**config.mk**
```make
export PLATFORM = asap7
export DESIGN_NAME = mips_muldiv_unit
export DESIGN_NICKNAME = d
export VERILOG_FILES = /design/src/rtl/mips_muldiv_unit.sv
export SDC_FILE = /design/constraint.sdc
export NUM_CORES = 1
export LEC_CHECK = 0
export BUFFER_PORTS_ARGS = -buffer_cell BUFx2_ASAP7_75t_R
export CORE_ASPECT_RATIO = 0.7
export CORE_UTILIZATION = 30
export CORNER = WC
export CTS_CLUSTER_SIZE = 12
export DETAILED_ROUTE_END_ITERATION = 6
export PLACE_DENSITY = 0.52
export SYNTH_ARGS = -nofsm -noshare
export SYNTH_HDL_FRONTEND = slang
export SYNTH_SLANG_ARGS = --single-unit
```
**constraint.sdc**
```tcl
# times in ps, capacitances in fF
create_clock -name clk -period 1910 [get_ports clk]
set_input_delay 477.5 -clock clk [delete_from_list [all_inputs] [get_ports clk]]
set_output_delay 477.5 -clock clk [all_outputs]
set_load 5 [all_outputs]
```
**src/rtl/mips_muldiv_unit.sv**
```systemverilog
// Iterative multiply/divide unit with HI/LO registers for the pipelined MIPS core.
// Shift-add multiply and restoring divide on operand magnitudes, one bit per cycle, sign fixed up at the end.
module mips_muldiv_unit #(
    parameter int WIDTH = 32
) (
    input  logic             clk,
    input  logic             reset,
    input  logic             start,
    input  logic [1:0]       op,
    input  logic [WIDTH-1:0] srca,
    input  logic [WIDTH-1:0] srcb,
    input  logic             abort,
    input  logic             whi,
    input  logic             wlo,
    input  logic [WIDTH-1:0] wdata,
    output logic             busy,
    output logic             done,
    output logic [WIDTH-1:0] hi,
    output logic [WIDTH-1:0] lo
);

    localparam int CW = $clog2(WIDTH);
    localparam logic [CW-1:0] LAST = CW'(WIDTH - 1);

    typedef enum logic [1:0] {
        IDLE = 2'd0,
        RUN  = 2'd1,
        FIX  = 2'd2
    } state_t;

    state_t           state_q, state_d;
    logic [CW-1:0]    cnt_q, cnt_d;
    logic [WIDTH-1:0] hi_q, hi_d;
    logic [WIDTH-1:0] lo_q, lo_d;
    logic [WIDTH-1:0] acc_q, acc_d;
    logic [WIDTH-1:0] shr_q, shr_d;
    logic [WIDTH-1:0] m_q, m_d;
    logic             is_div_q, is_div_d;
    logic             neg_q, neg_d;
    logic             neg_rem_q, neg_rem_d;
    logic             busy_q, busy_d;
    logic             done_q, done_d;

    logic               is_signed;
    logic               a_neg;
    logic               b_neg;
    logic [WIDTH-1:0]   a_mag;
    logic [WIDTH-1:0]   b_mag;
    logic [WIDTH:0]     mul_sum;
    logic [WIDTH:0]     div_shift;
    logic [WIDTH:0]     div_diff;
    logic [2*WIDTH-1:0] prod;
    logic [2*WIDTH-1:0] prod_fix;
    logic [WIDTH-1:0]   quo_fix;
    logic [WIDTH-1:0]   rem_fix;

    // acc holds the running product upper half / partial remainder; shr holds the multiplier / dividend-then-quotient.
    always_comb begin
        is_signed = ~op[0];
        a_neg     = is_signed & srca[WIDTH-1];
        b_neg     = is_signed & srcb[WIDTH-1];
        a_mag     = a_neg ? -srca : srca;
        b_mag     = b_neg ? -srcb : srcb;
        mul_sum   = {1'b0, acc_q} + (shr_q[0] ? {1'b0, m_q} : '0);
        div_shift = {acc_q, shr_q[WIDTH-1]};
        div_diff  = div_shift - {1'b0, m_q};
        prod      = {acc_q, shr_q};
        prod_fix  = neg_q ? -prod : prod;
        quo_fix   = (m_q == '0) ? '1 : (neg_q ? -shr_q : shr_q);
        rem_fix   = neg_rem_q ? -acc_q : acc_q;

        state_d   = state_q;
        cnt_d     = cnt_q;
        hi_d      = hi_q;
        lo_d      = lo_q;
        acc_d     = acc_q;
        shr_d     = shr_q;
        m_d       = m_q;
        is_div_d  = is_div_q;
        neg_d     = neg_q;
        neg_rem_d = neg_rem_q;
        done_d    = 1'b0;

        case (state_q)
            IDLE: begin
                if (start && !abort) begin
                    state_d   = RUN;
                    cnt_d     = '0;
                    is_div_d  = op[1];
                    acc_d     = '0;
                    shr_d     = op[1] ? a_mag : b_mag;
                    m_d       = op[1] ? b_mag : a_mag;
                    neg_d     = a_neg ^ b_neg;
                    neg_rem_d = a_neg;
                end else begin
                    if (whi) hi_d = wdata;
                    if (wlo) lo_d = wdata;
                end
            end
            RUN: begin
                if (abort) begin
                    state_d = IDLE;
                end else begin
                    if (is_div_q) begin
                        acc_d = div_diff[WIDTH] ? div_shift[WIDTH-1:0] : div_diff[WIDTH-1:0];
                        shr_d = {shr_q[WIDTH-2:0], ~div_diff[WIDTH]};
                    end else begin
                        acc_d = mul_sum[WIDTH:1];
                        shr_d = {mul_sum[0], shr_q[WIDTH-1:1]};
                    end
                    cnt_d = cnt_q + CW'(1);
                    if (cnt_q == LAST) state_d = FIX;
                end
            end
            FIX: begin
                state_d = IDLE;
                if (!abort) begin
                    done_d = 1'b1;
                    if (is_div_q) begin
                        hi_d = rem_fix;
                        lo_d = quo_fix;
                    end else begin
                        hi_d = prod_fix[2*WIDTH-1:WIDTH];
                        lo_d = prod_fix[WIDTH-1:0];
                    end
                end
            end
            default: state_d = IDLE;
        endcase

        busy_d = (state_d != IDLE);
    end

    always_ff @(posedge clk) begin
        if (reset) begin
            state_q   <= IDLE;
            cnt_q     <= '0;
            hi_q      <= '0;
            lo_q      <= '0;
            acc_q     <= '0;
            shr_q     <= '0;
            m_q       <= '0;
            is_div_q  <= 1'b0;
            neg_q     <= 1'b0;
            neg_rem_q <= 1'b0;
            busy_q    <= 1'b0;
            done_q    <= 1'b0;
        end else begin
            state_q   <= state_d;
            cnt_q     <= cnt_d;
            hi_q      <= hi_d;
            lo_q      <= lo_d;
            acc_q     <= acc_d;
            shr_q     <= shr_d;
            m_q       <= m_d;
            is_div_q  <= is_div_d;
            neg_q     <= neg_d;
            neg_rem_q <= neg_rem_d;
            busy_q    <= busy_d;
            done_q    <= done_d;
        end
    end

    assign busy = busy_q;
    assign done = done_q;
    assign hi   = hi_q;
    assign lo   = lo_q;

endmodule

```
==> flow_metrics.py, run 1 <==
metrics = {
    "route": {
        "wl_per_cell_um": 3.63,
        "ant_nets": 0,
        "num_vias": 25600,
        "dr.first_iter.drc_count": 798,
        "wl_um": 10100,
        "drc": 0,
        "firstDrtPassIters": 4,
        "vias_per_cell": 9.21,
    },
    "worst_setup_path": {
        "critical_path.cell_chain": "BUFx2 -> OR5x1 -> OR4x1 -> OR5x1 -> OR3x1 -> OR3x1 -> AND2x2 -> XNOR2x1 -> AO21x1 -> OA211x2 -> AOI211x1",
        "cp.required_ps": 1993,
        "cpPeakStageDelay_ps": 110,
        "critPathCaptureType": "flip-flop",
        "critPathMaxFanout": 8,
        "worstSetupStartpointType": "input pin",
        "path_class": "input pin to flip-flop",
        "arrival_ps": 1107,
        "slowest_stage": "OR5x1",
        "r2r_setup_slack_ps": 925,
        "crit_buf_inv": 1,
        "crit_family": "simple AND/OR/NAND/NOR gates",
    },
    "finish": {
        "area_delta_synth_final_pct": 3.69,
        "layout.filler_cells": 4471,
        "antennaDiodeCount": 0,
        "drive_gt1_share_pct": 45.7,
        "nNetsFinal": 2637,
    },
    "yosys": {
        "yosysTopAreaCell": "DFFHQNx1",
        "dominantRegCellSynth": "DFFHQNx1",
        "yosysMostFrequentCell": "BUFx2",
        "synth_cells": 2597,
        "ys_ff_latch": 172,
        "yosys-top-cells-area": "DFFHQNx1 17%, XNOR2x2 12%, BUFx2 7.6%",
        "synth_top_area_share_pct": 17.0,
        "syn_nets": 2703,
        "yosysSeqAreaShare_pct": 17.0,
        "yosysWarningCount": 1,
        "synth_area_um2": 295,
        "async_reset_ff_share_pct": 0,
        "synth_commonest_cells": "308 x BUFx2, 237 x AO21x1, 218 x XNOR2x2",
        "avgSynthCellArea_um2": 0.113,
        "yosysUniqueCellTypes": 40,
    },
    "floorplan": {
        "start_util_pct": 30.4,
        "ios": 170,
        "die_area_um2": 1110,
        "fp.dieW_um": 39.5,
        "fp.dieH_um": 28.2,
        "core_um2": 970,
        "rows": 96,
    },
    "global_routing": {
        "grt_pass1_wl_um": 14100,
        "grt_max_degree": 81,
        "grt_util_all_layers_pct": 10.5,
        "overflow": 0,
        "grt_pass1_vias": 21400,
    },
    "clock_network": {
        "cts-root-buf": "BUFx8",
        "holdBufCountCts": 0,
        "cts_buffers": 17,
        "cts_resized": 0,
        "htree_levels": 4,
        "postCtsSetupRepairBufs": 0,
        "clock_path_buffers": 2,
        "cts_tree": "done",
        "clock_sinks": 172,
        "clkTransAtPathRegs_ps": 22,
        "clkLatencyLatePin_ps": 123,
    },
    "power_and_ir_drop": {
        "powerDensity_nw_per_um2": 1080,
        "peakVddDrop_mv": 1.34,
        "leakage_nw": 4120,
    },
    "placed_design": {
        "gp_congestion": 0.611,
        "dpl_worst_slack_ps": 775,
        "dp_hpwl_um": 7850,
        "port_buffers": 169,
    },
    "timing": {
        "finalWorstSetupSlack_ps": 886,
        "slew_headroom_pct": 7.77,
        "period_share_pct": 53.6,
        "skew_ps": 11.5,
        "fmax_mhz": 977,
        "setup_tns_ps": 0,
        "rsz0062_at_grt": "no",
        "setup_viol_count_final": 0,
        "max_slew.worst_pin.slew_ps": 295,
        "maxSlewViolCount": 0,
        "fin_crit_ps": 1024,
        "hold_violations": 0,
    },
    "hold_path": {
        "hold_class": "flip-flop to flip-flop",
    },
    "flow_run": {
        "max_cap_violations": 0,
    },
    "status": {
        "outcome": "completed",
    },
}
[per-stage QoR]
stage	hold slack (ps)	instance area, um^2	utilization (%)	cells	power (mW)
2_1_floorplan	98.8	295	-	2597	0.202
3_3_place_gp	85.5	296	30.5	2753	0.220
3_5_place_dp	86.3	296	30.5	2753	0.221
4_1_cts	86.7	306	31.5	2785	0.329
5_1_grt	87.8	306	31.5	2785	0.338
6_report	86.0	306	31.5	2785	0.330
[worst register-to-register path: stages, from the launching register on]
cell and delay [ps]:
DFFHQNx3 187, BUFx5 117, OR3x1 90, FAx1 62
INVx1 49, OR4x1 67, OA21x2 32, AO21x1 55
AO21x1 55, OA211x2 65, OA21x2 53, OA211x2 52
XNOR2x2 44, OA211x2 36
[cells by family (layout without fill, tap and decap cells)]
kind of cell / after synthesis / in the layout / share of synthesized area (%)
adder cells (fa/ha/maj): 33 / 33 / 1.52
AND/OR/NAND/NOR: 824 / 824 / 25.8
XOR/XNOR: 257 / 257 / 14.0
buffers and inverters: 497 / 444 / 10.5
flip-flops: 172 / 172 / 17.0
AO/OA/AOI/OAI: 814 / 814 / 31.2
[worst paths after layout]
| path | start | endpoint | cells after the start |
|---|---|---|---|
| hold / removal | m_q[10]$_SDFFE_PP0P_ | m_q[10]$_SDFFE_PP0P_ | 1 |
| hold reg to reg | m_q[10]$_SDFFE_PP0P_ | m_q[10]$_SDFFE_PP0P_ | 1 |
| setup / recovery | srcb[3] | shr_q[30]$_SDFFE_PP0P_ | 11 |
| setup reg to reg | shr_q[0]$_SDFFE_PP0P_ | acc_q[25]$_SDFFE_PP0P_ | 13 |
[layout by cell type (no fill, tap or decap), drive strengths merged, types with 8 or more instances in the layout]
cell	netlist	routed
AND2	149	149
AND3	93	93
AND4	61	61
AND5	25	25
AO21	237	237
AO211	10	10
AO22	14	14
AO221	20	20
AO31	9	9
AO32	33	33
AOI21	62	62
AOI211	23	23
BUF	311	248
DFFHQN	172	172
INV	186	189
MAJ	31	31
NAND2	124	124
NAND3	8	8
NOR2	74	74
OA21	165	165
OA211	159	159
OA22	25	25
OAI21	35	35
OR2	82	82
OR3	138	138
OR4	39	39
OR5	25	25
XNOR2	219	219
XOR2	38	38
[flip-flops by register name (all words and copies together) (netlist names)]
register,cells
m_q,32
neg_q,1
hi,32
lo,32
neg_rem_q,1
is_div_q,1
shr_q,32
done,1
cnt_q,5
busy,1
acc_q,32
state_q,2
[routing by layer]
metal	routed length, um	GRT usage (%)	up-vias
M7	0	0	-
M6	4	0	0
M5	118	1.07	2
M4	1600	5.87	158
M3	3930	16.6	2130
M2	4440	28.2	14400
M1	-	-	8995
[where the power goes]
group | switching [mW] | internal, mW | total [mW]
clock | 0.0428 | 0.0674 | 0.110
combinational | 0.0595 | 0.0563 | 0.119
sequential | 0.00886 | 0.0915 | 0.101
total | 0.111 | 0.215 | 0.330
[layout make-up]
type / instances / area [um^2] / share of cell area (%)
repair buffers: 226 / 16.7 / 5.47
clock inverters: 10 / 2.54 / 0.830
multi-input cells: 1928 / 214 / 69.9
well taps: 241 / 7.03 / 2.30
flip-flops and latches: 172 / 50.2 / 16.4
clock buffers: 22 / 7.17 / 2.35
inverters: 186 / 8.21 / 2.69
(Power assumes the default switching activity.)
==> run 2, diff against run 1 <==
==> constraint.sdc (replaced) <==
# times in ps, capacitances in fF
create_clock -name clk -period 1062 [get_ports clk]
set_input_delay 265.5 -clock clk [delete_from_list [all_inputs] [get_ports clk]]
set_output_delay 265.5 -clock clk [all_outputs]
set_load 5 [all_outputs]
==> flow_metrics.py, run 2 (synthesized netlist as in run 1, its figures left out) <==
metrics = {
    "status": {
        "outcome": "completed",
    },
    "floorplan": {
        "rows": 96,
        "fp.dieW_um": 39.5,
        "start_util_pct": 30.4,
        "fp.dieH_um": 28.2,
        "core_um2": 970,
        "die_area_um2": 1110,
        "ios": 170,
    },
    "power_and_ir_drop": {
        "powerDensity_nw_per_um2": 1910,
        "leakage_nw": 4120,
        "peakVddDrop_mv": 1.30,
        "finalPower_mw": 0.581,
    },
    "global_routing": {
        "grt_pass1_wl_um": 14200,
        "grt_pass1_vias": 21100,
        "grt_util_all_layers_pct": 10.6,
        "grt_max_degree": 71,
        "overflow": 0,
    },
    "hold_path": {
        "hold_class": "flip-flop to flip-flop",
        "min_path_cells": 2,
        "hold_path_startpoint": "cnt_q[3]$_SDFFE_PP0P_",
    },
    "worst_setup_path": {
        "critPathMaxFanout": 32,
        "reg2regPathDepth": 10,
        "arrival_ps": 989,
        "reg2reg_from": "acc_q[22]$_SDFFE_PP0P_",
        "path_class": "flip-flop to flip-flop",
        "critPathCaptureType": "flip-flop",
        "cp-startpoint": "acc_q[22]$_SDFFE_PP0P_",
        "cp.required_ps": 1173,
        "worstSetupStartpointType": "flip-flop",
        "r2r_setup_slack_ps": 184,
    },
    "clock_network": {
        "cts_buffers": 17,
        "cts_tree": "done",
        "htree_levels": 4,
        "clkTransAtPathRegs_ps": 23,
        "postCtsSetupRepairBufs": 0,
        "holdBufCountCts": 0,
        "clock_sinks": 172,
        "cts-root-buf": "BUFx8",
        "clkLatencyLatePin_ps": 130,
        "clock_path_buffers": 2,
        "cts_resized": 0,
    },
    "finish": {
        "final_common_cell": "AO21x1",
        "drive_gt1_share_pct": 45.7,
        "nNetsFinal": 2640,
        "final_cell_mix": "237 x AO21x1, 218 x XNOR2x2, 215 x BUFx2",
        "area_delta_synth_final_pct": 3.40,
        "fin_cells": 2786,
        "antennaDiodeCount": 0,
    },
    "placed_design": {
        "gp_congestion": 0.634,
        "dp_cells": 2756,
        "port_buffers": 169,
        "dp_hpwl_um": 8080,
    },
    "timing": {
        "setup_tns_ps": 0,
        "fmax_mhz": 1140,
        "skew_ps": 18.5,
        "maxSlewViolCount": 0,
        "fin_crit_ps": 878,
        "setup_viol_count_final": 0,
        "hold_violations": 0,
        "rsz0062_at_grt": "no",
        "max_slew.worst_pin.slew_ps": 315,
        "slew_headroom_pct": 1.53,
        "period_share_pct": 82.7,
    },
    "route": {
        "ant_nets": 0,
        "num_vias": 25900,
        "wl_um": 10300,
        "dr.max_layer_used": "M5",
        "m2Wirelength_um": 4660,
        "dr.first_iter.drc_count": 888,
        "vias_per_cell": 9.30,
        "wl_m4_um": 1630,
        "wl_m3_um": 3850,
        "wl_per_cell_um": 3.69,
        "firstDrtPassIters": 5,
        "drc": 0,
    },
    "flow_run": {
        "max_cap_violations": 0,
    },
}
## run 2: cell types whose count changed in the layout (fill, tap and decap cells not counted), moves of 2 or more
| cell | before | now |
|---|---|---|
| BUFx24 | 4 | 2 |
| BUFx5 | 3 | 6 |
| BUFx2 | 217 | 215 |
| INVx5 | 0 | 2 |
| CKINVDCx5p33 | 3 | 1 |
| BUFx10 | 0 | 2 |
## run 2: per-stage QoR
stage | instance area [um^2] | utilization (%) | hold slack [ps] | setup slack (ps)
CTS | 305 | 31.4 | 106 | 218
floorplan | 295 | - | 98.8 | 8.88
global placement | 296 | 30.5 | 103 | 134
finish | 305 | 31.4 | 107 | 184
detailed placement | 296 | 30.5 | 103 | 138
global route | 305 | 31.4 | 110 | 180
## run 2: power breakdown
part / switching, mW / internal [mW] / leakage (nW)
sequential: 0.0162 / 0.165 / 468
clock: 0.0755 / 0.111 / 164
combinational: 0.108 / 0.101 / 3490
## run 2: worst max-delay path, stage by stage, from the launching register on
cell and delay, ps:
DFFHQNx1 160, INVx1 118, AO22x1 76, AO32x1 58
AND2x2 36, OR4x1 60, AOI21x1 30, XOR2x2 136
AND3x1 79, XNOR2x2 56, AO21x1 32
## run 2: final timing paths
kind,endpoint
max,acc_q[7]$_SDFFE_PP0P_
min,cnt_q[3]$_SDFFE_PP0P_
max reg2reg,acc_q[7]$_SDFFE_PP0P_
min reg2reg,cnt_q[3]$_SDFFE_PP0P_
## run 2: final cells by class
cell class,count,area (um^2)
Fill cell,4547,665
Tap cell,241,7.03
Clock buffer,21,6.59
Clock inverter,9,1.82
Sequential cell,172,50.2
Timing Repair Buffer,229,17.1
Multi-Input combinational cell,1928,214
Inverter,186,8.22
## run 2: layer usage
metal,vias to the layer above,global-route usage (%)
M5,0,1.28
M4,171,5.71
M1,8999,-
M3,2253,16.1
M6,0,0
M7,-,0
M2,14500,29.5
==> run 3, diff against run 2 <==
--- a/config.mk
+++ b/config.mk
@@ -5,6 +5,7 @@
 export SDC_FILE = /design/constraint.sdc
 export NUM_CORES = 1
 export LEC_CHECK = 0
+export ABC_AREA = 1
 export BUFFER_PORTS_ARGS = -buffer_cell BUFx2_ASAP7_75t_R
 export CORE_ASPECT_RATIO = 0.7
 export CORE_UTILIZATION = 30
==> constraint.sdc (replaced) <==
# times in ps, capacitances in fF
create_clock -name clk -period 920 [get_ports clk]
set_input_delay 230 -clock clk [delete_from_list [all_inputs] [get_ports clk]]
set_output_delay 230 -clock clk [all_outputs]
set_load 5 [all_outputs]
==> flow_metrics.py, run 3 <==
metrics = {
    "status": {
        "outcome": "completed",
    },
    "finish": {
        "nNetsFinal": 3155,
        "area_delta_synth_final_pct": 5.14,
        "antennaDiodeCount": 0,
        "final_common_cell": "INVx1",
        "layout.filler_cells": 5122,
        "final_cell_mix": "373 x INVx1, 346 x NAND2x1, 317 x AOI21x1",
        "fin_cells": 3312,
        "drive_gt1_share_pct": 25.3,
        "final_util_pct": 32.0,
    },
    "timing": {
        "maxSlewViolCount": 0,
        "rsz0062_at_grt": "no",
        "fin_crit_ps": 772,
        "skew_ps": 23.1,
        "setup_viol_count_final": 0,
        "slew_headroom_pct": 12.6,
        "fmax_mhz": 1300,
        "setup_tns_ps": 0,
        "period_share_pct": 83.9,
        "hold_violations": 0,
        "max_slew.worst_pin.slew_ps": 280,
    },
    "clock_network": {
        "clock_path_buffers": 2,
        "cts-root-buf": "BUFx8",
        "cts_tree": "done",
        "clock_sinks": 172,
        "clkTransAtPathRegs_ps": 24,
        "cts_buffers": 17,
        "cts_resized": 0,
        "htree_levels": 4,
        "holdBufCountCts": 0,
        "clkLatencyLatePin_ps": 133,
        "postCtsSetupRepairBufs": 0,
    },
    "worst_setup_path": {
        "reg2reg_from": "m_q[0]$_SDFFE_PP0P_",
        "critical_path.cell_chain": "INVx1 -> NAND2x1 -> INVx1 -> FAx1 -> INVx1 -> NOR2x1 -> OAI21x1 -> OAI21x1 -> NAND2x1 -> AOI21x1 -> OAI21x1 -> NAND2x2 -> AND3x1 -> OAI21x1 -> AOI21x1",
        "slowest_stage": "NAND2x2",
        "arrival_ps": 862,
        "critPathCaptureType": "flip-flop",
        "crit_family": "simple AND/OR/NAND/NOR gates",
        "path_class": "flip-flop to flip-flop",
        "critPathMaxFanout": 27,
        "cpPeakStageDelay_ps": 129,
        "cp-startpoint": "m_q[0]$_SDFFE_PP0P_",
        "crit_top_cell": "OAI21x1",
        "cp.required_ps": 1010,
        "worstSetupStartpointType": "flip-flop",
        "crit_buf_inv": 3,
    },
    "global_routing": {
        "grt_util_all_layers_pct": 10.0,
        "grt_pass1_vias": 22200,
        "grt_max_degree": 78,
        "overflow": 0,
        "grt_pass1_wl_um": 14600,
    },
    "power_and_ir_drop": {
        "powerDensity_nw_per_um2": 2040,
        "switchingPower_mw": 0.267,
        "power_frac_comb_pct": 39.4,
        "leakage_nw": 4330,
        "intPower_mw": 0.416,
        "peakVddDrop_mv": 2.00,
        "p_clk_share_pct": 30.3,
        "swShare_pct": 38.8,
        "seqPwrFrac_pct": 30.3,
    },
    "route": {
        "wl_per_cell_um": 3.09,
        "vias_per_cell": 7.95,
        "firstDrtPassIters": 4,
        "m2Wirelength_um": 4850,
        "dr.max_layer_used": "M6",
        "ant_nets": 0,
        "num_vias": 26300,
        "wl_um": 10200,
        "dr.first_iter.drc_count": 329,
        "drc": 0,
        "wl_m3_um": 3910,
        "wl_m4_um": 1360,
    },
    "yosys": {
        "yosysTopAreaCell": "DFFHQNx1",
        "synth_area_um2": 320,
        "synth_cells": 3002,
        "async_reset_ff_share_pct": 0,
        "dominantRegCellSynth": "DFFHQNx1",
        "yosysWarningCount": 1,
        "yosysMostFrequentCell": "INVx1",
        "yosysUniqueCellTypes": 47,
        "avgSynthCellArea_um2": 0.107,
        "synth_commonest_cells": "381 x INVx1, 346 x NAND2x1, 317 x AOI21x1",
        "ys_ff_latch": 172,
        "synth_top_area_share_pct": 15.7,
        "yosys-top-cells-area": "DFFHQNx1 16%, AOI21x1 12%, NAND2x1 9.4%",
        "yosysSeqAreaShare_pct": 15.7,
        "syn_nets": 3108,
    },
    "floorplan": {
        "start_util_pct": 30.4,
        "rows": 100,
        "fp.dieW_um": 41.1,
        "die_area_um2": 1200,
        "fp.dieH_um": 29.3,
        "core_um2": 1050,
        "ios": 170,
    },
    "flow_run": {
        "max_cap_violations": 0,
    },
    "hold_path": {
        "hold_class": "flip-flop to flip-flop",
        "hold_path_startpoint": "cnt_q[1]$_SDFFE_PP0P_",
    },
    "placed_design": {
        "gp_congestion": 0.613,
        "port_buffers": 169,
        "dp_cells": 3281,
        "dp_hpwl_um": 8410,
    },
}
[run 3: cell types whose count changed in the layout (fill, tap and decap cells not counted), sizes merged, moves of 31 or more]
cell | before | now
OR4 | 39 | 6
AOI21 | 62 | 317
NOR2 | 74 | 302
OA211 | 159 | 4
AO21 | 237 | 292
XNOR2 | 219 | 44
AO32 | 33 | 2
OR2 | 82 | 11
OAI21 | 35 | 256
OR3 | 138 | 37
NAND2 | 124 | 356
AND4 | 61 | 30
XOR2 | 38 | 120
INV | 191 | 413
[run 3: final cells by class]
cell class / instances / area [um^2] / share of cell area, %
multi-input combinational: 2230 / 235 / 69.9
sequential: 172 / 50.2 / 14.9
inverter: 410 / 18.6 / 5.52
timing repair buffer: 218 / 16.3 / 4.85
tap: 251 / 7.32 / 2.17
clock buffer: 20 / 5.92 / 1.76
clock inverter: 11 / 3.00 / 0.892
[run 3: kinds of logic (layout without fill, tap and decap cells)]
| family | count (synthesis) | count (layout) | share of synthesized area (%) |
|---|---|---|---|
| compound gates | 1075 | 1075 | 36.3 |
| buf+inv | 600 | 659 | 10.9 |
| fa+ha+maj | 5 | 5 | 0.250 |
| xor+xnor | 164 | 164 | 8.23 |
| simple gates | 986 | 986 | 28.7 |
| flops | 172 | 172 | 15.7 |
[run 3: path summary, 6_finish.rpt]
kind / slack, ps / end / cells after the start
max: 148 / acc_q[2]$_SDFFE_PP0P_ / 15
min: 88 / cnt_q[1]$_SDFFE_PP0P_ / 1
max reg2reg: 148 / acc_q[2]$_SDFFE_PP0P_ / 15
min reg2reg: 88 / cnt_q[1]$_SDFFE_PP0P_ / 1
[run 3: power groups by stage]
stage / combinational (mW) / sequential, mW / clock (mW)
global placement: 0.269 / 0.213 / 0
global route: 0.282 / 0.209 / 0.216
CTS: 0.269 / 0.208 / 0.209
floorplan: 0.235 / 0.203 / 0
detailed placement: 0.269 / 0.213 / 0
finish: 0.271 / 0.208 / 0.208
[run 3: per-stage QoR]
step	cell area [um^2]	power, mW	setup slack (ps)	hold WS (ps)
2_1_floorplan	320	0.437	256	83.9
3_3_place_gp	328	0.482	169	87.6
3_5_place_dp	328	0.482	163	87.9
4_1_cts	337	0.686	153	88.1
5_1_grt	337	0.707	110	91.9
6_report	337	0.687	148	88.0
[run 3: routing by layer]
metal | up-vias | global-route usage [%]
M1 | 9891 | -
M2 | 14700 | 27.9
M3 | 1618 | 15.5
M4 | 127 | 4.95
M5 | 6 | 1.21
M6 | 0 | 0.0604
M7 | - | 0
